This design was run with a modified .lib file in place of the original IHP SG13G2 PDK's. Gate delays, capacitances and power were changed (see the excerpt below), so these are not the results of the original IHP SG13G2. The PDK's .lef, .gds and wire RC files are unchanged.

$ cat src/rtl/bt_msg_receiver_if.sv
// bt_msg_receiver_if: serial input, received-byte status and message buffer read port of the BT receiver
interface bt_msg_receiver_if;
  logic       uart_rx;
  logic [7:0] rx_byte;
  logic       rx_byte_valid;
  logic       frame_err;
  logic       overflow_err;
  logic       msg_valid;
  logic [4:0] msg_len;
  logic [4:0] msg_rd_addr;
  logic [7:0] msg_rd_data;
  logic       msg_ack;
  modport master (
    output uart_rx, msg_rd_addr, msg_ack,
    input  rx_byte, rx_byte_valid, frame_err, overflow_err, msg_valid, msg_len, msg_rd_data
  );
  modport slave (
    input  uart_rx, msg_rd_addr, msg_ack,
    output rx_byte, rx_byte_valid, frame_err, overflow_err, msg_valid, msg_len, msg_rd_data
  );
endinterface

$ cat src/rtl/bt_msg_receiver.sv
// bt_msg_receiver: 8N1 UART receiver plus '#'-terminated message assembler with an addressable buffer
module bt_msg_receiver #(
  parameter int         CLKS_PER_BIT = 434,
  parameter int         MAX_LEN      = 16,
  parameter logic [7:0] TERM_CHAR    = 8'h23
) (
  input logic clk_50M,
  input logic rst,
  bt_msg_receiver_if.slave bus
);
  localparam int CW = $clog2(CLKS_PER_BIT);
  localparam logic [CW-1:0] HALF_M1 = CW'(CLKS_PER_BIT / 2 - 1);
  localparam logic [CW-1:0] FULL_M1 = CW'(CLKS_PER_BIT - 1);
  localparam logic [4:0] MAX_C = 5'(MAX_LEN);
  typedef enum logic [1:0] {S_IDLE, S_START, S_DATA, S_STOP} rx_t;
  typedef enum logic [1:0] {A_COLLECT, A_DISCARD, A_HOLD} asm_t;
  logic [1:0] r_sync, r_live;
  logic r_prev;
  logic w_rx, w_fall;
  rx_t r_rx_st, w_rx_nx;
  logic [CW-1:0] r_cnt;
  logic [2:0] r_bit;
  logic [7:0] r_data, r_byte;
  logic r_byte_valid, r_frame_err;
  logic w_half, w_full, w_cnt_clr, w_shift, w_ok, w_bad;
  asm_t r_asm_st, w_asm_nx;
  logic [4:0] r_count, r_len;
  logic [7:0] r_buf [32];
  logic [7:0] r_rd_data;
  logic r_msg_valid, r_ovf;
  logic w_acc, w_term, w_full_buf, w_wr, w_ovf, w_latch, w_cnt_zero;
  // r_live masks the preset synchroniser output so a line held low out of reset cannot fake an edge
  assign w_rx   = r_sync[1];
  assign w_fall = r_prev & ~w_rx;
  always_ff @(posedge clk_50M) begin
    if (rst) begin
      r_sync <= 2'b11;
      r_live <= 2'b00;
      r_prev <= 1'b0;
    end else begin
      r_sync <= {r_sync[0], bus.uart_rx};
      r_live <= {r_live[0], 1'b1};
      r_prev <= w_rx & r_live[1];
    end
  end
  always_ff @(posedge clk_50M) r_rx_st <= rst ? S_IDLE : w_rx_nx;
  assign w_half = r_cnt == HALF_M1;
  assign w_full = r_cnt == FULL_M1;
  always_comb begin
    w_rx_nx = r_rx_st;
    unique case (r_rx_st)
      S_IDLE:  w_rx_nx = w_fall ? S_START : S_IDLE;
      S_START: w_rx_nx = w_half ? (w_rx ? S_IDLE : S_DATA) : S_START;
      S_DATA:  w_rx_nx = (w_full && r_bit == 3'd7) ? S_STOP : S_DATA;
      S_STOP:  w_rx_nx = w_full ? S_IDLE : S_STOP;
      default: w_rx_nx = S_IDLE;
    endcase
  end
  always_comb begin
    w_shift   = r_rx_st == S_DATA && w_full;
    w_ok      = r_rx_st == S_STOP && w_full && w_rx;
    w_bad     = r_rx_st == S_STOP && w_full && !w_rx;
    w_cnt_clr = r_rx_st == S_IDLE || (r_rx_st == S_START && w_half) || w_full;
  end
  always_ff @(posedge clk_50M) begin
    if (rst) begin
      r_cnt        <= '0;
      r_bit        <= 3'd0;
      r_data       <= 8'h00;
      r_byte       <= 8'h00;
      r_byte_valid <= 1'b0;
      r_frame_err  <= 1'b0;
    end else begin
      r_cnt        <= w_cnt_clr ? '0 : r_cnt + 1'b1;
      r_bit        <= r_rx_st == S_DATA ? r_bit + 3'(w_shift) : 3'd0;
      r_data       <= w_shift ? {w_rx, r_data[7:1]} : r_data;
      r_byte       <= w_ok ? r_data : r_byte;
      r_byte_valid <= w_ok;
      r_frame_err  <= w_bad;
    end
  end
  assign w_acc      = r_byte_valid;
  assign w_term     = r_byte == TERM_CHAR;
  assign w_full_buf = r_count == MAX_C;
  always_ff @(posedge clk_50M) r_asm_st <= rst ? A_COLLECT : w_asm_nx;
  always_comb begin
    w_asm_nx = r_asm_st;
    unique case (r_asm_st)
      A_COLLECT: w_asm_nx = !w_acc ? A_COLLECT :
                            (w_term && r_count != 5'd0) ? A_HOLD :
                            (!w_term && w_full_buf) ? A_DISCARD : A_COLLECT;
      A_DISCARD: w_asm_nx = (w_acc && w_term) ? A_COLLECT : A_DISCARD;
      A_HOLD:    w_asm_nx = bus.msg_ack ? A_COLLECT : A_HOLD;
      default:   w_asm_nx = A_COLLECT;
    endcase
  end
  // A byte arriving with msg_ack in HOLD is still counted as dropped
  always_comb begin
    w_wr       = r_asm_st == A_COLLECT && w_acc && !w_term && !w_full_buf;
    w_latch    = r_asm_st == A_COLLECT && w_acc && w_term && r_count != 5'd0;
    w_ovf      = w_acc && ((r_asm_st == A_COLLECT && !w_term && w_full_buf) || r_asm_st == A_HOLD);
    w_cnt_zero = (r_asm_st == A_COLLECT && (r_frame_err || (w_acc && !w_term && w_full_buf))) ||
                 (r_asm_st == A_HOLD && bus.msg_ack);
  end
  always_ff @(posedge clk_50M) begin
    if (rst) begin
      r_count     <= 5'd0;
      r_len       <= 5'd0;
      r_msg_valid <= 1'b0;
      r_ovf       <= 1'b0;
      r_rd_data   <= 8'h00;
    end else begin
      r_count     <= w_cnt_zero ? 5'd0 : r_count + 5'(w_wr);
      r_len       <= w_latch ? r_count : r_len;
      r_msg_valid <= w_latch ? 1'b1 : (r_asm_st == A_HOLD && bus.msg_ack) ? 1'b0 : r_msg_valid;
      r_ovf       <= w_ovf;
      r_rd_data   <= bus.msg_rd_addr < MAX_C ? r_buf[bus.msg_rd_addr] : 8'h00;
    end
  end
  always_ff @(posedge clk_50M) begin
    if (w_wr) r_buf[r_count] <= r_byte;
  end
  assign bus.rx_byte       = r_byte;
  assign bus.rx_byte_valid = r_byte_valid;
  assign bus.frame_err     = r_frame_err;
  assign bus.overflow_err  = r_ovf;
  assign bus.msg_valid     = r_msg_valid;
  assign bus.msg_len       = r_len;
  assign bus.msg_rd_data   = r_rd_data;
endmodule

$ cat src/flat_wrapper.sv
// flat-port wrapper written by rule: the top's interface ports become plain ports
module bt_msg_receiver_flat 
#(
  parameter int         CLKS_PER_BIT = 434,
  parameter int         MAX_LEN      = 16,
  parameter logic [7:0] TERM_CHAR    = 8'h23
)
  (clk_50M, rst, bus_uart_rx, bus_msg_rd_addr, bus_msg_ack, bus_rx_byte, bus_rx_byte_valid, bus_frame_err, bus_overflow_err, bus_msg_valid, bus_msg_len, bus_msg_rd_data);
  bt_msg_receiver_if bus_i ();
  input logic clk_50M;
  input logic rst;
  input wire logic [$bits(bus_i.uart_rx)-1:0] bus_uart_rx;
  input wire logic [$bits(bus_i.msg_rd_addr)-1:0] bus_msg_rd_addr;
  input wire logic [$bits(bus_i.msg_ack)-1:0] bus_msg_ack;
  output wire logic [$bits(bus_i.rx_byte)-1:0] bus_rx_byte;
  output wire logic [$bits(bus_i.rx_byte_valid)-1:0] bus_rx_byte_valid;
  output wire logic [$bits(bus_i.frame_err)-1:0] bus_frame_err;
  output wire logic [$bits(bus_i.overflow_err)-1:0] bus_overflow_err;
  output wire logic [$bits(bus_i.msg_valid)-1:0] bus_msg_valid;
  output wire logic [$bits(bus_i.msg_len)-1:0] bus_msg_len;
  output wire logic [$bits(bus_i.msg_rd_data)-1:0] bus_msg_rd_data;
  assign bus_i.uart_rx = bus_uart_rx;
  assign bus_i.msg_rd_addr = bus_msg_rd_addr;
  assign bus_i.msg_ack = bus_msg_ack;
  assign bus_rx_byte = bus_i.rx_byte;
  assign bus_rx_byte_valid = bus_i.rx_byte_valid;
  assign bus_frame_err = bus_i.frame_err;
  assign bus_overflow_err = bus_i.overflow_err;
  assign bus_msg_valid = bus_i.msg_valid;
  assign bus_msg_len = bus_i.msg_len;
  assign bus_msg_rd_data = bus_i.msg_rd_data;
  bt_msg_receiver #(.CLKS_PER_BIT(CLKS_PER_BIT), .MAX_LEN(MAX_LEN), .TERM_CHAR(TERM_CHAR)) u_core (.clk_50M(clk_50M), .rst(rst), .bus(bus_i));
endmodule
$ cat config.mk
export PLATFORM = ihp-sg13g2
export DESIGN_NAME = bt_msg_receiver_flat
export DESIGN_NICKNAME = d
export VERILOG_FILES = /design/src/rtl/bt_msg_receiver_if.sv /design/src/rtl/bt_msg_receiver.sv /design/src/flat_wrapper.sv
export SDC_FILE = /design/constraint.sdc
export NUM_CORES = 1
export LEC_CHECK = 0
export BUFFER_PORTS_ARGS = -buffer_cell sg13g2_buf_2
export CORE_MARGIN = 35
export CORE_UTILIZATION = 40
export DETAILED_ROUTE_END_ITERATION = 8
export LIB_FILES = /design/modified/sg13g2_stdcell_typ_1p20V_25C.lib
export MAX_ROUTING_LAYER = Metal4
export PLACE_DENSITY = 0.62
export SYNTH_ARGS = -nofsm -noshare
export SYNTH_HDL_FRONTEND = slang
export SYNTH_SLANG_ARGS = --single-unit
$ cat constraint.sdc
create_clock -name clk_50M -period 1.1 [get_ports clk_50M]
set_input_delay 0.11 -clock clk_50M [delete_from_list [all_inputs] [get_ports clk_50M]]
set_output_delay 0.11 -clock clk_50M [all_outputs]
set_load 0.1 [all_outputs]
$ cat ihp-sg13g2_excerpts/config.mk
# Some lines of ihp-sg13g2/config.mk
# A value set with ?= is a default, which the design's own settings replace.
export DONT_USE_CELLS += \
sg13g2_lgcp_1 \
sg13g2_sighold \
sg13g2_slgcp_1 \
sg13g2_dfrbp_2
export IO_PLACER_V ?= Metal2
export IO_PLACER_H ?= Metal3
export MIN_ROUTING_LAYER    ?= Metal2
export MAX_ROUTING_LAYER    ?= Metal5
$ cat ihp-sg13g2_excerpts/tech.lef
# Some lines of ihp-sg13g2/lef/sg13g2_tech.lef
LAYER Metal1
  TYPE ROUTING ;
  DIRECTION HORIZONTAL ;
  PITCH 0.42 ;
  WIDTH 0.16 ;
END Metal1
LAYER Metal2
  TYPE ROUTING ;
  DIRECTION VERTICAL ;
  PITCH 0.48 ;
  WIDTH 0.20 ;
END Metal2
LAYER Metal3
  TYPE ROUTING ;
  DIRECTION HORIZONTAL ;
  PITCH 0.42 ;
  WIDTH 0.20 ;
END Metal3
LAYER Metal4
  TYPE ROUTING ;
  DIRECTION VERTICAL ;
  PITCH 0.48 ;
  WIDTH 0.20 ;
END Metal4
LAYER Metal5
  TYPE ROUTING ;
  DIRECTION HORIZONTAL ;
  PITCH 0.42 ;
  WIDTH 0.20 ;
END Metal5
# Some lines of ihp-sg13g2/lef/sg13g2_stdcell.lef
SITE CoreSite
  CLASS CORE ;
  SIZE 0.48 BY 3.78 ;
END CoreSite
$ cat ihp-sg13g2_excerpts/setRC.tcl
# Some lines of ihp-sg13g2/setRC.tcl
# kohm/um and pF/um, for estimates until the routed wires are extracted.
set_layer_rc -layer Metal2 -resistance 2.53519E-03 -capacitance 1.69121E-04
set_layer_rc -layer Metal3 -resistance 1.54329E-03 -capacitance 1.82832E-04
set_layer_rc -layer Metal4 -resistance 6.31424E-04 -capacitance 1.66454E-04
set_layer_rc -layer Metal5 -resistance 6.84051E-04 -capacitance 8.57431E-05
set_wire_rc -signal -resistance 2.07259E-03 -capacitance 1.73072E-04
set_wire_rc -clock -resistance 2.48603E-03 -capacitance 1.44812E-04
$ cat ihp-sg13g2_excerpts/modified/cells.lib
/* modified .lib: these are not the original PDK's values */
/* Excerpt of the modified library that the flow read. It holds, for a selection of cell families,
   the type with the most total area after synthesis of run 1. It also covers part of the worst
   setup path after synthesis of run 1. Delay tables are given for some arcs of that path, cut to
   the rows and columns near its slews and loads. Where several tables fit an arc's edges, the
   slowest sets its delay; tables that set no delay on this path are left out. The other tables are
   samples, cut to their first index points. Everything else is left out. */
/* /design/modified/sg13g2_stdcell_typ_1p20V_25C.lib (modified) */
library (sg13g2_stdcell_typ_1p20V_25C) {
  delay_model : table_lookup;
  capacitive_load_unit (1,pf);
  leakage_power_unit : "1pW";
  time_unit : "1ns";
  voltage_unit : "1V";
  nom_voltage : 1.2;
  power_lut_template (POWER_7x7ds1) {
    variable_1 : input_transition_time;
    variable_2 : total_output_net_capacitance;
  }
  lu_table_template (TIMING_DELAY_7x7ds1) {
    variable_1 : input_net_transition;
    variable_2 : total_output_net_capacitance;
  }
  power_lut_template (passive_POWER_7x1ds1) {
    variable_1 : input_transition_time;
  }
  cell (sg13g2_a21oi_1) {
    area : 9.072;
    cell_leakage_power : 53.8042;
    pin (Y) {
      direction : "output";
      function : "!((A1*A2)+B1)";
      timing () {
        related_pin : "A1";
        timing_sense : negative_unate;
        timing_type : combinational;
        cell_rise (TIMING_DELAY_7x7ds1) {
          index_1 ("0.0186, 0.0966, 0.174");
          index_2 ("0.001, 0.0234");
          values ( \
            "0.0333062, 0.126879", \
            "0.0515799, 0.149925", \
            "0.061583, 0.169301" \
          );
        }
      }
    }
    pin (A1) {
      direction : "input";
      capacitance : 0.00280295;
    }
    pin (A2) {
      direction : "input";
      capacitance : 0.00283603;
    }
    pin (B1) {
      direction : "input";
      capacitance : 0.00267681;
    }
  }
  cell (sg13g2_and2_1) {
    area : 9.072;
    cell_leakage_power : 115.592;
    pin (X) {
      direction : "output";
      function : "(A*B)";
      timing () {
        related_pin : "A";
        timing_sense : positive_unate;
        timing_type : combinational;
        cell_rise (TIMING_DELAY_7x7ds1) {
          index_1 ("0.0186, 0.0966");
          index_2 ("0.001, 0.0234, 0.039");
          values ( \
            "0.0417674, 0.0851017, 0.112635", \
            "0.0620469, 0.105994, 0.133479" \
          );
        }
      }
    }
    pin (A) {
      direction : "input";
      capacitance : 0.00249171;
    }
    pin (B) {
      direction : "input";
      capacitance : 0.0024854;
    }
  }
  cell (sg13g2_buf_4) {
    area : 14.5152;
    pin (X) {
      direction : "output";
      function : "A";
      timing () {
        related_pin : "A";
        timing_sense : positive_unate;
        timing_type : combinational;
        cell_rise (TIMING_DELAY_7x7ds1) {
          index_1 ("0.0186, 0.0966");
          index_2 ("0.001, 0.0936");
          values ( \
            "0.0396831, 0.0820243", \
            "0.0630347, 0.106038" \
          );
        }
      }
    }
    pin (A) {
      direction : "input";
      capacitance : 0.00388726;
    }
  }
  cell (sg13g2_buf_8) {
    area : 23.5872;
    cell_leakage_power : 561.079;
    pin (X) {
      direction : "output";
      function : "A";
    }
    pin (A) {
      direction : "input";
      capacitance : 0.00899407;
    }
  }
  cell (sg13g2_dfrbpq_1) {
    area : 48.9888;
    cell_leakage_power : 352.256;
    pin (Q) {
      direction : "output";
      function : "IQ";
      timing () {
        related_pin : "CLK";
        timing_sense : non_unate;
        timing_type : rising_edge;
        cell_rise (TIMING_DELAY_7x7ds1) {
          index_1 ("0.0186, 0.0966");
          index_2 ("0.0648, 0.108, 0.18");
          values ( \
            "0.22225, 0.301147, 0.432604", \
            "0.247266, 0.326216, 0.457757" \
          );
        }
      }
    }
    pin (CLK) {
      direction : "input";
      capacitance : 0.00315744;
      internal_power () {
        rise_power (passive_POWER_7x1ds1) {
          index_1 ("0.0186, 0.0966");
          values ( \
            "0.00773276, 0.00746235" \
          );
        }
      }
    }
    pin (D) {
      direction : "input";
      capacitance : 0.00161837;
    }
    pin (RESET_B) {
      direction : "input";
      capacitance : 0.00579879;
    }
    ff (IQ,IQN) {
      clear : "RESET_B'";
      clocked_on : "CLK";
      next_state : "D";
    }
  }
  cell (sg13g2_inv_1) {
    area : 5.4432;
    cell_leakage_power : 55.4428;
    pin (Y) {
      direction : "output";
      function : "!(A)";
      timing () {
        related_pin : "A";
        timing_sense : negative_unate;
        timing_type : combinational;
        cell_rise (TIMING_DELAY_7x7ds1) {
          index_1 ("0.0186, 0.0966, 0.174");
          index_2 ("0.001, 0.0234");
          values ( \
            "0.0143953, 0.0594278", \
            "0.0278834, 0.0891653", \
            "0.0346215, 0.112721" \
          );
        }
      }
    }
    pin (A) {
      direction : "input";
      capacitance : 0.0026954;
    }
  }
  cell (sg13g2_mux2_1) {
    area : 18.144;
    cell_leakage_power : 110.853;
    pin (X) {
      direction : "output";
      function : "(!S*A0)+(S*A1)";
      internal_power () {
        related_pin : "S";
        rise_power (POWER_7x7ds1) {
          index_1 ("0.0186, 0.0966");
          index_2 ("0.001, 0.0234, 0.039");
          values ( \
            "0.00644451, 0.00671473, 0.00673426", \
            "0.00637966, 0.00663618, 0.00667764" \
          );
        }
      }
    }
    pin (A0) {
      direction : "input";
      capacitance : 0.00230786;
    }
    pin (A1) {
      direction : "input";
      capacitance : 0.00239423;
    }
    pin (S) {
      direction : "input";
      capacitance : 0.00419176;
    }
  }
  cell (sg13g2_mux2_2) {
    area : 19.9584;
    pin (X) {
      direction : "output";
      function : "(!S*A0)+(S*A1)";
      timing () {
        related_pin : "S";
        timing_sense : negative_unate;
        timing_type : combinational;
        when : "(A0 * !A1)";
        cell_fall (TIMING_DELAY_7x7ds1) {
          index_1 ("0.0186, 0.0966, 0.174");
          index_2 ("0.001, 0.0468");
          values ( \
            "0.153562, 0.229012", \
            "0.185584, 0.261276", \
            "0.206039, 0.281545" \
          );
        }
      }
    }
    pin (A0) {
      direction : "input";
      capacitance : 0.00230083;
    }
    pin (A1) {
      direction : "input";
      capacitance : 0.00238647;
    }
    pin (S) {
      direction : "input";
      capacitance : 0.00418501;
    }
  }
  cell (sg13g2_nand2_1) {
    area : 7.2576;
    cell_leakage_power : 51.1847;
    pin (Y) {
      direction : "output";
      function : "!(A*B)";
      internal_power () {
        related_pin : "B";
        rise_power (POWER_7x7ds1) {
          index_1 ("0.0186, 0.0966");
          index_2 ("0.001, 0.0234, 0.039");
          values ( \
            "0.00209078, 0.00224892, 0.00222247", \
            "0.00192727, 0.00210301, 0.00210858" \
          );
        }
      }
    }
    pin (A) {
      direction : "input";
      capacitance : 0.00259734;
    }
    pin (B) {
      direction : "input";
      capacitance : 0.00268031;
    }
  }
  cell (sg13g2_nand4_1) {
    area : 10.8864;
    pin (Y) {
      direction : "output";
      function : "!(A*B*C*D)";
      timing () {
        related_pin : "C";
        timing_sense : negative_unate;
        timing_type : combinational;
        cell_fall (TIMING_DELAY_7x7ds1) {
          index_1 ("0.0186, 0.0966");
          index_2 ("0.001, 0.0234");
          values ( \
            "0.0498895, 0.161982", \
            "0.0660492, 0.180874" \
          );
        }
      }
    }
    pin (A) {
      direction : "input";
      capacitance : 0.00258393;
    }
    pin (B) {
      direction : "input";
      capacitance : 0.00270931;
    }
    pin (C) {
      direction : "input";
      capacitance : 0.00272616;
    }
    pin (D) {
      direction : "input";
      capacitance : 0.00269941;
    }
  }
  cell (sg13g2_nor2_1) {
    area : 7.2576;
    cell_leakage_power : 45.6079;
    pin (Y) {
      direction : "output";
      function : "!(A+B)";
    }
    pin (A) {
      direction : "input";
      capacitance : 0.00331434;
    }
    pin (B) {
      direction : "input";
      capacitance : 0.00318178;
    }
  }
  cell (sg13g2_nor2_2) {
    area : 10.8864;
    pin (Y) {
      direction : "output";
      function : "!(A+B)";
      timing () {
        related_pin : "A";
        timing_sense : negative_unate;
        timing_type : combinational;
        cell_rise (TIMING_DELAY_7x7ds1) {
          index_1 ("0.0186, 0.0966");
          index_2 ("0.0234, 0.039");
          values ( \
            "0.0923966, 0.131857", \
            "0.119101, 0.159254" \
          );
        }
      }
    }
    pin (A) {
      direction : "input";
      capacitance : 0.00632562;
    }
    pin (B) {
      direction : "input";
      capacitance : 0.00610871;
    }
  }
  cell (sg13g2_o21ai_1) {
    area : 9.072;
    cell_leakage_power : 69.652;
    pin (Y) {
      direction : "output";
      function : "!((A1+A2)*B1)";
      timing () {
        related_pin : "A1";
        timing_sense : negative_unate;
        timing_type : combinational;
        cell_rise (TIMING_DELAY_7x7ds1) {
          index_1 ("0.0186, 0.0966, 0.174");
          index_2 ("0.001, 0.0234");
          values ( \
            "0.0648363, 0.216918", \
            "0.0924879, 0.248351", \
            "0.110467, 0.275252" \
          );
        }
      }
    }
    pin (A1) {
      direction : "input";
      capacitance : 0.0032704;
    }
    pin (A2) {
      direction : "input";
      capacitance : 0.00324038;
    }
    pin (B1) {
      direction : "input";
      capacitance : 0.00311334;
    }
  }
  cell (sg13g2_or2_1) {
    area : 9.072;
    cell_leakage_power : 51.7028;
    pin (X) {
      direction : "output";
      function : "(A+B)";
      timing () {
        related_pin : "A";
        timing_sense : positive_unate;
        timing_type : combinational;
        cell_rise (TIMING_DELAY_7x7ds1) {
          index_1 ("0.0186, 0.0966");
          index_2 ("0.001, 0.0234, 0.039");
          values ( \
            "0.0298744, 0.0648407, 0.0878602", \
            "0.0495711, 0.0848148, 0.107862" \
          );
        }
      }
    }
    pin (A) {
      direction : "input";
      capacitance : 0.00199969;
    }
    pin (B) {
      direction : "input";
      capacitance : 0.00186067;
    }
  }
  cell (sg13g2_tiehi) {
    area : 7.2576;
    cell_leakage_power : 55.1628;
    pin (L_HI) {
      direction : "output";
      function : "1";
    }
  }
  cell (sg13g2_xnor2_1) {
    area : 14.5152;
    cell_leakage_power : 126.599;
    pin (Y) {
      direction : "output";
      function : "!(A^B)";
      timing () {
        related_pin : "A";
        timing_sense : non_unate;
        timing_type : combinational;
        cell_rise (TIMING_DELAY_7x7ds1) {
          index_1 ("0.0186, 0.0966, 0.174");
          index_2 ("0.001, 0.0234, 0.039");
          values ( \
            "0.0375333, 0.128626, 0.190679", \
            "0.0565371, 0.150822, 0.213127", \
            "0.0683426, 0.169993, 0.232836" \
          );
        }
      }
    }
    pin (A) {
      direction : "input";
      capacitance : 0.00601532;
    }
    pin (B) {
      direction : "input";
      capacitance : 0.00544449;
    }
  }
}
The following results are with the modified .lib, not the original.
Cells and area after synthesis of run 1, for the excerpt's cell types
{"cell": "dfrbpq_1", "n": 187, "area_um2": 9160.9}
{"cell": "mux2_1", "n": 144, "area_um2": 2612.7}
{"cell": "nand2_1", "n": 45, "area_um2": 326.6}
{"cell": "buf_8", "n": 13, "area_um2": 306.6}
{"cell": "a21oi_1", "n": 28, "area_um2": 254.0}
{"cell": "nor2_1", "n": 24, "area_um2": 174.2}
{"cell": "and2_1", "n": 15, "area_um2": 136.1}
{"cell": "o21ai_1", "n": 14, "area_um2": 127.0}
{"cell": "buf_4", "n": 8, "area_um2": 116.1}
{"cell": "xnor2_1", "n": 8, "area_um2": 116.1}
{"cell": "nand4_1", "n": 8, "area_um2": 87.1}
{"cell": "mux2_2", "n": 4, "area_um2": 79.8}
{"cell": "inv_1", "n": 13, "area_um2": 70.8}
{"cell": "or2_1", "n": 4, "area_um2": 36.3}
{"cell": "nor2_2", "n": 2, "area_um2": 21.8}
{"cell": "tiehi", "n": 1, "area_um2": 7.3}
{"cell": "types not in the excerpt (22)", "n": 161, "area_um2": 2509.3}
{"cell": "total", "n": 679, "area_um2": 16142.7}

Worst setup path after synthesis of run 1, arc by arc
OpenSTA, ideal clock, no wires.
{"block": "synth_launch", "kind": "register to register", "launch_clk_at_ns": 0.0000}
{"cell": "dfrbpq_1", "pins": "CLK -> Q", "edge_in_out": "rise -> rise", "input_slew_ns": 0.0000, "output_load_pF": 0.1091, "arc_delay_ns": 0.2973}
{"cell": "buf_8", "pins": "A -> X", "edge_in_out": "rise -> rise", "input_slew_ns": 0.2949, "output_load_pF": 0.0220, "arc_delay_ns": 0.0868}
{"cell": "nor2b_1", "pins": "A -> Y", "edge_in_out": "rise -> fall", "input_slew_ns": 0.0209, "output_load_pF": 0.0050, "arc_delay_ns": 0.0277}
{"cell": "nand4_1", "pins": "D -> Y", "edge_in_out": "fall -> rise", "input_slew_ns": 0.0258, "output_load_pF": 0.0040, "arc_delay_ns": 0.0292}
{"cell": "buf_4", "pins": "A -> X", "edge_in_out": "rise -> rise", "input_slew_ns": 0.0266, "output_load_pF": 0.0137, "arc_delay_ns": 0.0479}
{"cell": "nand4_1", "pins": "C -> Y", "edge_in_out": "rise -> fall", "input_slew_ns": 0.0177, "output_load_pF": 0.0037, "arc_delay_ns": 0.0633}
{"cell": "buf_4", "pins": "A -> X", "edge_in_out": "fall -> fall", "input_slew_ns": 0.0544, "output_load_pF": 0.0157, "arc_delay_ns": 0.0503}
{"cell": "nor2_2", "pins": "A -> Y", "edge_in_out": "fall -> rise", "input_slew_ns": 0.0158, "output_load_pF": 0.0338, "arc_delay_ns": 0.1178}
{"cell": "mux2_2", "pins": "S -> X", "edge_in_out": "rise -> fall", "input_slew_ns": 0.1358, "output_load_pF": 0.0016, "arc_delay_ns": 0.1970}
{"block": "synth_path_end", "arrival_ns": 0.9173, "required_ns": 1.0191, "setup_slack_ns": 0.1018}

The following results are with the modified .lib, not the original.
==> results of run 1 <==
## worst paths after layout
check	slack (ns)	to
worst max-delay path	0.13	u_core.r_buf[13][2]
worst min-delay path	0.07	u_core.r_asm_st[1]
worst max register to register	0.13	u_core.r_buf[13][2]
worst min register to register	0.17	u_core.r_prev
## metrics by stage
stage | utilization, % | setup slack (ns)
finish | 48.0 | 0.132
global route | 48.0 | 0.00143
CTS | 47.9 | 0.133
detailed placement | 43.9 | 0.140
global placement | 43.9 | 0.119
floorplan | - | 0.102
## cells in the final DEF, fill, tap and decap left out, drive strengths merged
| cell type | netlist | routed |
|---|---|---|
| dfrbpq | 187 | 187 |
| tiehi | 1 | 187 |
| buf | 76 | 155 |
| mux2 | 148 | 148 |
| nand2 | 45 | 45 |
| mux4 | 32 | 32 |
| a21oi | 28 | 28 |
| nor2 | 26 | 26 |
| nor2b | 17 | 17 |
| and2 | 15 | 15 |
| nand3 | 14 | 14 |
| o21ai | 14 | 14 |
| inv | 14 | 14 |
| nor3 | 9 | 9 |
| nand4 | 8 | 8 |
| xnor2 | 8 | 8 |
| nand2b | 7 | 7 |
| nor4 | 5 | 5 |
| and3 | 4 | 4 |
| or2 | 4 | 4 |
| xor2 | 4 | 4 |
| a221oi | 3 | 3 |
| dlygate4sd3 | 0 | 2 |
| and4 | 1 | 1 |
| nand3b | 1 | 1 |
| or4 | 1 | 1 |
| or3 | 1 | 1 |
## registers in the layout (all words and copies together), names as in the netlist
signal / flops
u_core.bus.rx_byte_valid: 1
u_core.r_data: 8
u_core.r_rx_st: 2
u_core.r_live: 2
u_core.r_cnt: 9
u_core.r_bit: 3
u_core.bus.overflow_err: 1
u_core.r_asm_st: 2
u_core.bus.rx_byte: 8
u_core.bus.msg_rd_data: 8
u_core.bus.frame_err: 1
u_core.bus.msg_len: 5
u_core.r_sync: 2
u_core.r_count: 5
u_core.bus.msg_valid: 1
u_core.r_prev: 1
u_core.r_buf: 128
## final cells by class
type                            count  area, µm²
Inverter                           14       78.0
Fill cell                        2205      20500
Clock buffer                       54       1550
Timing Repair Buffer              103        865
Multi-Input combinational cell    395       5920
Sequential cell                   187       9160
Tie cell                          187       1360
## power groups by stage
stage | Sequential (mW) | Clock [mW] | Combinational, mW
6_report | 6.48 | 6.82 | 0.296
5_1_grt | 6.48 | 7.22 | 0.329
4_1_cts | 6.48 | 6.92 | 0.288
3_5_place_dp | 6.52 | 0 | 0.286
3_3_place_gp | 6.52 | 0 | 0.286
2_1_floorplan | 6.51 | 0 | 0.235
## metal layers
layer | wire, µm | vias up
Metal1 | - | 2871
Metal2 | 13700 | 2279
Metal3 | 11700 | 33
Metal4 | 231 | 0
Metal5 | 0 | -
## critical path: stages (launching register included)
cell      delay [ns]
dfrbpq_1        0.11
nor2_1          0.10
nand4_1         0.19
nand3_1         0.10
nand2b_1        0.17
mux2_1          0.19
## Yosys cell counts
| library cell | number |
|---|---|
| buf_1 | 37 |
| nand2_1 | 45 |
| o21ai_1 | 14 |
| and4_1 | 1 |
| xor2_1 | 4 |
| tiehi | 1 |
| nor2b_2 | 1 |
| nand3_1 | 14 |
| xnor2_1 | 8 |
| dlygate4sd2_1 | 6 |
| mux2_1 | 144 |
| nor3_1 | 7 |
| nand2b_1 | 5 |
| nor2_2 | 2 |
| inv_2 | 1 |
| nor4_2 | 1 |
| nor2b_1 | 16 |
| nand4_1 | 8 |
| buf_4 | 8 |
| inv_1 | 13 |
| mux2_2 | 4 |
| nor3_2 | 2 |
| nor2_1 | 24 |
| nor4_1 | 4 |
| nand3b_1 | 1 |
| buf_8 | 13 |
| or3_1 | 1 |
| or4_1 | 1 |
| nand2b_2 | 2 |
| a21oi_1 | 28 |
| a221oi_1 | 3 |
| and2_1 | 15 |
| buf_2 | 17 |
| buf_16 | 1 |
| or2_1 | 4 |
| and3_1 | 4 |
| dfrbpq_1 | 187 |
| mux4_1 | 32 |
## cells by family after synthesis
logic type | after synthesis
simple gates | 158
other cells | 1
xor+xnor | 12
flops | 187
mux | 180
compound gates | 45
buf+inv | 96
## timing repair
| action | 4_1_cts | 5_1_grt |
|---|---|---|
| setup buffers | 0 | 2 |
| hold buffers | 1 | 1 |
| resized for setup | 0 | 1 |
| endpoints found under the setup margin | 0 | 9 |
| endpoints found under the hold margin | 1 | 2 |
==> summary.txt, run 1 <==
Pwr
  • Psw: 2.39 mW
  • Comb pwr share: 2.2%
  • Sequential cell fraction of total power: 47.7%
  • Switching Fraction: 17.6%
  • Power consumption: 13.6 mW
  • Lkg Pwr: 1260 nW
  • Max VDD drop: 25.1 mV
  • Cell Int Power: 11.2 mW
  • PD cells: 719 nW/µm²
  • Clock share of power: 50.2%

Critical path
  • CP startpoint: u_core.bus.rx_byte[2]
  • CP max FO: 8
  • FF-to-FF Start: u_core.bus.rx_byte[2]
  • Startpoint types: flop
  • Critical path type: flop to flop
  • Worst EP required: 1.21 ns
  • Crit end category: flop
  • Arrival time at the worst endpoint: 1.07 ns
  • Worst r2r path cells: 5

Clock network
  • CTS tree: built
  • CTS clk-pin slew, worst paths: 0.02 ns
  • CTS Sinks: 187
  • CTS H-tree depth: 5
  • Clk buf depth: 3
  • Clock latency on the worst-skew pair: 0.21 ns
  • Clock tree root buffer cell: buf_8
  • CTS Buf Count: 49

STA
  • Final setup vio count: 0
  • Worst slew pin tran: 0.288 ns
  • Min Tclk post-route: 0.968 ns
  • Max Freq: 1.03 GHz
  • Max-slew headroom: 88.5%
  • Final Hold Fails: 0
  • Unrepaired setup endpoints after global routing: no
  • Max-fanout violation count: 1
  • Fin. max-slew vios: 0
  • Final Skew: 0.0260 ns
  • Period utilization: 88.0%
  • Hold Slack: 0.0693 ns
  • TNS Setup: 0 ns

GRT
  • GRT Metal4 Usage: 0%
  • First-pass GRT wire length: 39.6 mm
  • Largest net degree at the start of global routing: 17
  • Most used routing layer: Metal2
  • Total track usage: 6.51%
  • GR Util Metal2: 11.1%
  • Vias in the first global route: 5714
  • Global route total overflow: 0
  • Metal3 Usage GRT: 8.00%
  • Antenna violations before repair: 0

Synth
  • Synthesis warning total: 2
  • Sequential share of the synthesized area: 56.7%
  • Distinct cells, synth: 38
  • Syn Area/Cell: 23.8 µm²
  • Mapped Cells: 679
  • Largest family of logic cells by synthesized area: multiplexers
  • Cell area after synthesis: 16100 µm²
  • Fraction of synthesized area in multiplexers: 24.2%
  • Top cell type by total area after synthesis: dfrbpq_1
  • Xor/xnor share of the synthesized area: 1.08%
  • Compound-Gate Fraction of Synth Area: 2.63%
  • Simple-Gate Fraction of Synth Area: 8.72%
  • Post-synthesis register bit count: 187
  • Yosys top cell area share: 56.7%
  • Synth area leaders: dfrbpq_1, mux2_1, mux4_1

Routing
  • Vias: 5183
  • Total Wirelength: 25.7 mm
  • DR WL/cell: 27.3 µm
  • First-pass detailed-route iteration total: 4
  • Residual DRC: 0
  • Via-to-Cell Ratio: 5.51
  • Drt first-iter violations: 236
  • ANT nets after route: 0

Floorplanning
  • Core Area: 39400 µm²
  • Die area: 73400 µm²
  • Num ports: 34
  • Well Taps: 0
  • Die Wd: 271 µm
  • Placement Rows: 52
  • Die span in y: 271 µm
  • Initial Util: 40.9%

Hold path
  • Worst min-delay path startpoint: bus_msg_ack
  • Hold Path Class: input pin to flop
  • Hold Path Depth: 3

Finish
  • Nets: 946
  • Fraction of layout cells with a size suffix above 1: 11.9%
  • Layout Cells excl Fill: 940
  • Design area: 18900 µm²
  • Inserted Diodes: 0
  • P&R area growth vs syn: 17.3%

Placement
  • Number of placed instances, taps included: 882
  • Routability Congestion: 0.599
  • Buffers on Ports: 33
  • Post-DP Area: 17300 µm²
  • Final HPWL DP: 19.0 mm

Status
  • Status: finished, violations left
  • Failing checks: max-fanout violations

Flow run
  • Max-Cap Viols: 0
No activity file was read; power rests on OpenSTA's default activity.
==> run 2: changes to the inputs <==
--- a/config.mk
+++ b/config.mk
@@ -8,10 +8,12 @@
 export BUFFER_PORTS_ARGS = -buffer_cell sg13g2_buf_2
 export CORE_MARGIN = 35
 export CORE_UTILIZATION = 40
+export CTS_BUF_LIST = sg13g2_buf_2 sg13g2_buf_4 sg13g2_buf_8
 export DETAILED_ROUTE_END_ITERATION = 8
 export LIB_FILES = /design/modified/sg13g2_stdcell_typ_1p20V_25C.lib
 export MAX_ROUTING_LAYER = Metal4
 export PLACE_DENSITY = 0.62
+export SKIP_LAST_GASP = 1
 export SYNTH_ARGS = -nofsm -noshare
 export SYNTH_HDL_FRONTEND = slang
 export SYNTH_SLANG_ARGS = --single-unit
The following results are with the modified .lib, not the original.
==> summary.txt, run 2 (same netlist as run 1, synthesis figures left out) <==
Finish
  • Design area: 18500 µm²
  • Reg area: 9160 µm²
  • P&R area growth vs syn: 14.9%
  • Fillers: 2246
  • Fraction of layout cells with a size suffix above 1: 11.7%
  • Largest regs: u_core.r_buf x128, u_core.r_cnt x9
  • Largest register FFs: 128
  • Inserted Diodes: 0
  • Area of the multi-input gates: 5920 µm²
  • Most frequent cells in the layout: dfrbpq_1, tiehi, mux2_1, buf_1, buf_8
  • Nets: 943
  • Biggest register: u_core.r_buf

Clock network
  • Clock latency on the worst-skew pair: 0.16 ns
  • Clk buf depth: 3
  • Clock tree root buffer cell: buf_8
  • CTS H-tree depth: 5
  • CTS Buf Count: 49
  • CTS resizes: 0
  • CTS clk-pin slew, worst paths: 0.02 ns
  • CTS Sinks: 187
  • CTS tree: built

Status
  • Status: finished, violations left
  • Failing checks: max-fanout violations

Critical path
  • Worst r2r path cells: 7
  • Crit end category: flop
  • Arrival time at the worst endpoint: 1.04 ns
  • Critical path type: flop to flop
  • Startpoint types: flop
  • CP max FO: 7
  • Worst EP required: 1.17 ns

STA
  • Period utilization: 88.0%
  • Max-slew headroom: 88.2%
  • Final Worst Setup Slack: 0.132 ns
  • Max Freq: 1.03 GHz
  • Worst slew pin tran: 0.296 ns
  • Min Tclk post-route: 0.968 ns
  • Unrepaired setup endpoints after global routing: no
  • Final Hold Fails: 0
  • TNS Setup: 0 ns
  • Final setup vio count: 0
  • Fin. max-slew vios: 0
  • Max-fanout violation count: 1
  • Final Skew: 0.0102 ns

Routing
  • Vias: 5148
  • Total Wirelength: 25.7 mm
  • ANT nets after route: 0
  • DR WL/cell: 27.4 µm
  • Drt first-iter violations: 189
  • Via-to-Cell Ratio: 5.49
  • First-pass detailed-route iteration total: 4
  • Residual DRC: 0

Floorplanning
  • Die area: 73400 µm²
  • Die Wd: 271 µm
  • Well Taps: 0
  • Die span in y: 271 µm
  • Initial Util: 40.9%
  • Num ports: 34
  • Core Area: 39400 µm²
  • Placement Rows: 52

Pwr
  • PD cells: 665 nW/µm²
  • Lkg Pwr: 1270 nW
  • Max VDD drop: 13.6 mV
  • Power consumption: 12.3 mW

GRT
  • Vias in the first global route: 5721
  • First-pass GRT wire length: 39.6 mm
  • Antenna violations before repair: 0
  • Global route total overflow: 0
  • Largest net degree at the start of global routing: 17
  • Total track usage: 6.51%

Hold path
  • Hold Path Depth: 3
  • Hold Path Class: input pin to flop

Placement
  • Final HPWL DP: 19.0 mm
  • Post-DP Area: 17300 µm²
  • Buffers on Ports: 33
  • Routability Congestion: 0.599
  • Pre-CTS setup slack: 0.140 ns

Flow run
  • Max-Cap Viols: 0
run 2: cell types whose count changed in the layout (fill, tap and decap cells not counted):
cell and change:
nand2_1 +1, nand2_2 -1, dlygate4sd3_1 -1, buf_8 +16, buf_16 -16, buf_1 -1, buf_2 -1
run 2: repair_timing:
item,4_1_cts,5_1_grt
hold buffers,0,1
endpoints found under the hold margin,0,1
setup buffers,0,0
run 2: final timing paths:
check / slack, ns / from / endpoint
hold reg to reg: 0.17 / u_core.r_live[1] / u_core.r_prev
setup reg to reg: 0.13 / u_core.r_asm_st[1] / u_core.r_buf[12][2]
setup / recovery: 0.13 / u_core.r_asm_st[1] / u_core.r_buf[12][2]
hold / removal: 0.1 / bus_msg_ack / u_core.r_asm_st[1]
run 2: where the power goes:
group	switching, mW	internal (mW)	total [mW]
Combinational	0.171	0.123	0.293
Clock	2.03	3.54	5.56
Sequential	0.00787	6.48	6.48
Total	2.21	10.1	12.3
run 2: layout make-up:
class                           count  area share [%]
Clock buffer                       54            6.48
Sequential cell                   187            49.4
Multi-Input combinational cell    395            31.9
Tie cell                          187            7.32
Inverter                           14           0.421
Timing Repair Buffer              100            4.49
run 2: worst max-delay path: stages, from the launching register on:
cell and delay (ns):
dfrbpq_1 0.14, nand2b_2 0.08, nor2_2 0.06, buf_1 0.07
nand4_1 0.15, nor2b_1 0.11, buf_1 0.10, mux2_1 0.17
run 2: metrics by stage:
step	hold slack (ns)	utilization (%)	instances
floorplan	0.164	-	865
global placement	0.166	43.9	882
detailed placement	0.169	43.9	882
CTS	0.00585	47.0	936
global route	0.0859	47.0	937
finish	0.0988	47.0	937
run 2: layer usage:
| metal | track usage, % | share of wire, % | up-vias | wire [µm] |
|---|---|---|---|---|
| Metal1 | - | - | 2867 | - |
| Metal3 | 8.01 | 46 | 23 | 11800 |
| Metal5 | - | 0 | - | 0 |
| Metal2 | 11.1 | 53 | 2258 | 13700 |
| Metal4 | 0 | 0.99 | 0 | 254 |
==> run 3: changes to the inputs <==
--- a/config.mk
+++ b/config.mk
@@ -12,7 +12,7 @@
 export DETAILED_ROUTE_END_ITERATION = 8
 export LIB_FILES = /design/modified/sg13g2_stdcell_typ_1p20V_25C.lib
 export MAX_ROUTING_LAYER = Metal4
-export PLACE_DENSITY = 0.62
+export PLACE_DENSITY = 0.69
 export SKIP_LAST_GASP = 1
 export SYNTH_ARGS = -nofsm -noshare
 export SYNTH_HDL_FRONTEND = slang
==> constraint.sdc (replaced) <==
create_clock -name clk_50M -period 1 [get_ports clk_50M]
set_input_delay 0.1 -clock clk_50M [delete_from_list [all_inputs] [get_ports clk_50M]]
set_output_delay 0.1 -clock clk_50M [all_outputs]
set_load 0.1 [all_outputs]
The following results are with the modified .lib, not the original.
==> summary.txt, run 3 (same netlist as run 1, synthesis figures left out) <==
Floorplanning
  • Well Taps: 0
  • Die span in y: 271 µm
  • Core Area: 39400 µm²
  • Placement Rows: 52
  • Die Wd: 271 µm
  • Die area: 73400 µm²
  • Initial Util: 40.9%
  • Num ports: 34

Critical path
  • Worst r2r path cells: 7
  • CP delay by family, top: simple AND/OR/NAND/NOR gates
  • Crit path max-delay cell type: mux2_1
  • CP startpoint: u_core.bus.rx_byte[1]
  • Arrival time at the worst endpoint: 1.01 ns
  • Most common cell on crit path: buf_1
  • FF-to-FF Start: u_core.bus.rx_byte[1]
  • Startpoint types: flop
  • Cells along the critical path: nor2b_1 -> nand4_1 -> buf_1 -> nand3_1 -> nand2b_1 -> buf_1 -> mux2_1
  • Stages on worst setup path: 7
  • Critical path type: flop to flop
  • Worst EP required: 1.08 ns
  • Crit end category: flop
  • Slowest Stage Delay on Critical Path: 0.19 ns
  • CP max FO: 8
  • Critical path buffer and inverter count: 2

Placement
  • Routability Congestion: 0.598
  • Final HPWL DP: 19.2 mm
  • Buffers on Ports: 33
  • Number of placed instances, taps included: 892

GRT
  • Antenna violations before repair: 0
  • Largest net degree at the start of global routing: 17
  • Vias in the first global route: 5745
  • Global route total overflow: 0
  • First-pass GRT wire length: 40.0 mm
  • Total track usage: 6.58%

Finish
  • Most frequent cells in the layout: dfrbpq_1, tiehi, mux2_1, buf_1, buf_8
  • P&R area growth vs syn: 15.6%
  • Largest regs: u_core.r_buf x128, u_core.r_cnt x9
  • Largest register FFs: 128
  • Fraction of layout cells with a size suffix above 1: 11.9%
  • Biggest register: u_core.r_buf
  • Fillers: 2184
  • Nets: 955
  • Inserted Diodes: 0
  • Layout Cells excl Fill: 949

Routing
  • Residual DRC: 0
  • DRT Metal2 WL: 14.1 mm
  • DR WL/cell: 27.4 µm
  • First-pass detailed-route iteration total: 4
  • Routed Metal4 length: 376 µm
  • Via-to-Cell Ratio: 5.59
  • Drt first-iter violations: 187
  • ANT nets after route: 0
  • Total Wirelength: 26.0 mm
  • Vias: 5309
  • Routed wl Metal3: 11.6 mm

Hold path
  • Hold Path Depth: 2
  • Hold Path Class: input pin to flop
  • Worst min-delay path startpoint: rst

Status
  • Status: finished, violations left
  • Failing checks: max-fanout violations

STA
  • Max-slew headroom: 88.1%
  • Final Hold Fails: 0
  • Min Tclk post-route: 0.927 ns
  • Final setup vio count: 0
  • Unrepaired setup endpoints after global routing: no
  • Final Skew: 0.00358 ns
  • Worst slew pin tran: 0.298 ns
  • Hold Slack: 0.0263 ns
  • TNS Setup: 0 ns
  • Fin. max-slew vios: 0
  • Period utilization: 92.7%
  • Max-fanout violation count: 1
  • Max Freq: 1.08 GHz

Flow run
  • Max-Cap Viols: 0

Clock network
  • Clock tree root buffer cell: buf_8
  • CTS Buf Count: 49
  • CTS H-tree depth: 5
  • CTS tree: built
  • Post-CTS Hold Buffers: 0
  • Clk buf depth: 3
  • CTS Sinks: 187
  • CTS clk-pin slew, worst paths: 0.02 ns
  • Clock latency on the worst-skew pair: 0.16 ns

Pwr
  • Switching Fraction: 17.9%
  • Sequential cell fraction of total power: 52.5%
  • Comb pwr share: 2.5%
  • Cell Int Power: 11.2 mW
  • Clock share of power: 45.1%
  • Psw: 2.44 mW
  • PD cells: 728 nW/µm²
  • Max VDD drop: 8.95 mV
  • Power consumption: 13.6 mW
  • Lkg Pwr: 1280 nW
## run 3: changes by cell type in the layout (fill, tap and decap cells not counted), sizes merged
cell	change
buf	+13
dlygate4sd3	-1
## run 3: power groups by stage
stage	logic, mW	clock network, mW	registers, mW
2_1_floorplan	0.259	0	7.16
3_3_place_gp	0.319	0	7.17
3_5_place_dp	0.319	0	7.17
4_1_cts	0.319	6.20	7.13
5_1_grt	0.365	6.52	7.13
6_report	0.334	6.12	7.13
## run 3: worst register-to-register path: cells and delay by family (launching register included)
kind                   cells  stage delay, ns
DFF                        1            0.11
buffers and inverters      2            0.20
and+or+nand+nor            4            0.35
muxes                      1            0.19
## run 3: path summary, 6_finish.rpt
check / slack (ns) / endpoint
worst max-delay path: 0.07 / u_core.r_buf[13][2]
worst min-delay path: 0.03 / u_core.r_data[0]
worst max register to register: 0.07 / u_core.r_buf[13][2]
worst min register to register: 0.17 / u_core.r_prev
## run 3: repair_timing
| action | 4_1_cts | 5_1_grt |
|---|---|---|
| endpoints found under the setup margin | 0 | 10 |
| setup buffers | 0 | 3 |
| resized for setup | 0 | 1 |
## run 3: final cells by class
cell class	count	area, µm²	area share, %
Clock buffer	54	1200	6.44
Inverter	14	78.0	0.418
Multi-Input combinational cell	395	5920	31.7
Sequential cell	187	9160	49.1
Tie cell	187	1360	7.27
Timing Repair Buffer	112	938	5.03
## run 3: per-stage QoR
step	worst slack [ns]	instance area, µm²	util [%]
finish	0.0730	18700	47.3
global route	0.00168	18700	47.3
CTS	0.0558	18600	47.2
detailed placement	0.0567	17400	44.2
global placement	0.0606	17400	44.2
floorplan	0.00184	17500	-
## run 3: per-layer routing
metal	vias to the layer above	global-route usage (%)	part of all wire [%]
Metal1	2890	-	-
Metal2	2339	11.5	54
Metal3	80	7.90	44
Metal4	0	0	1.4
Metal5	-	-	0
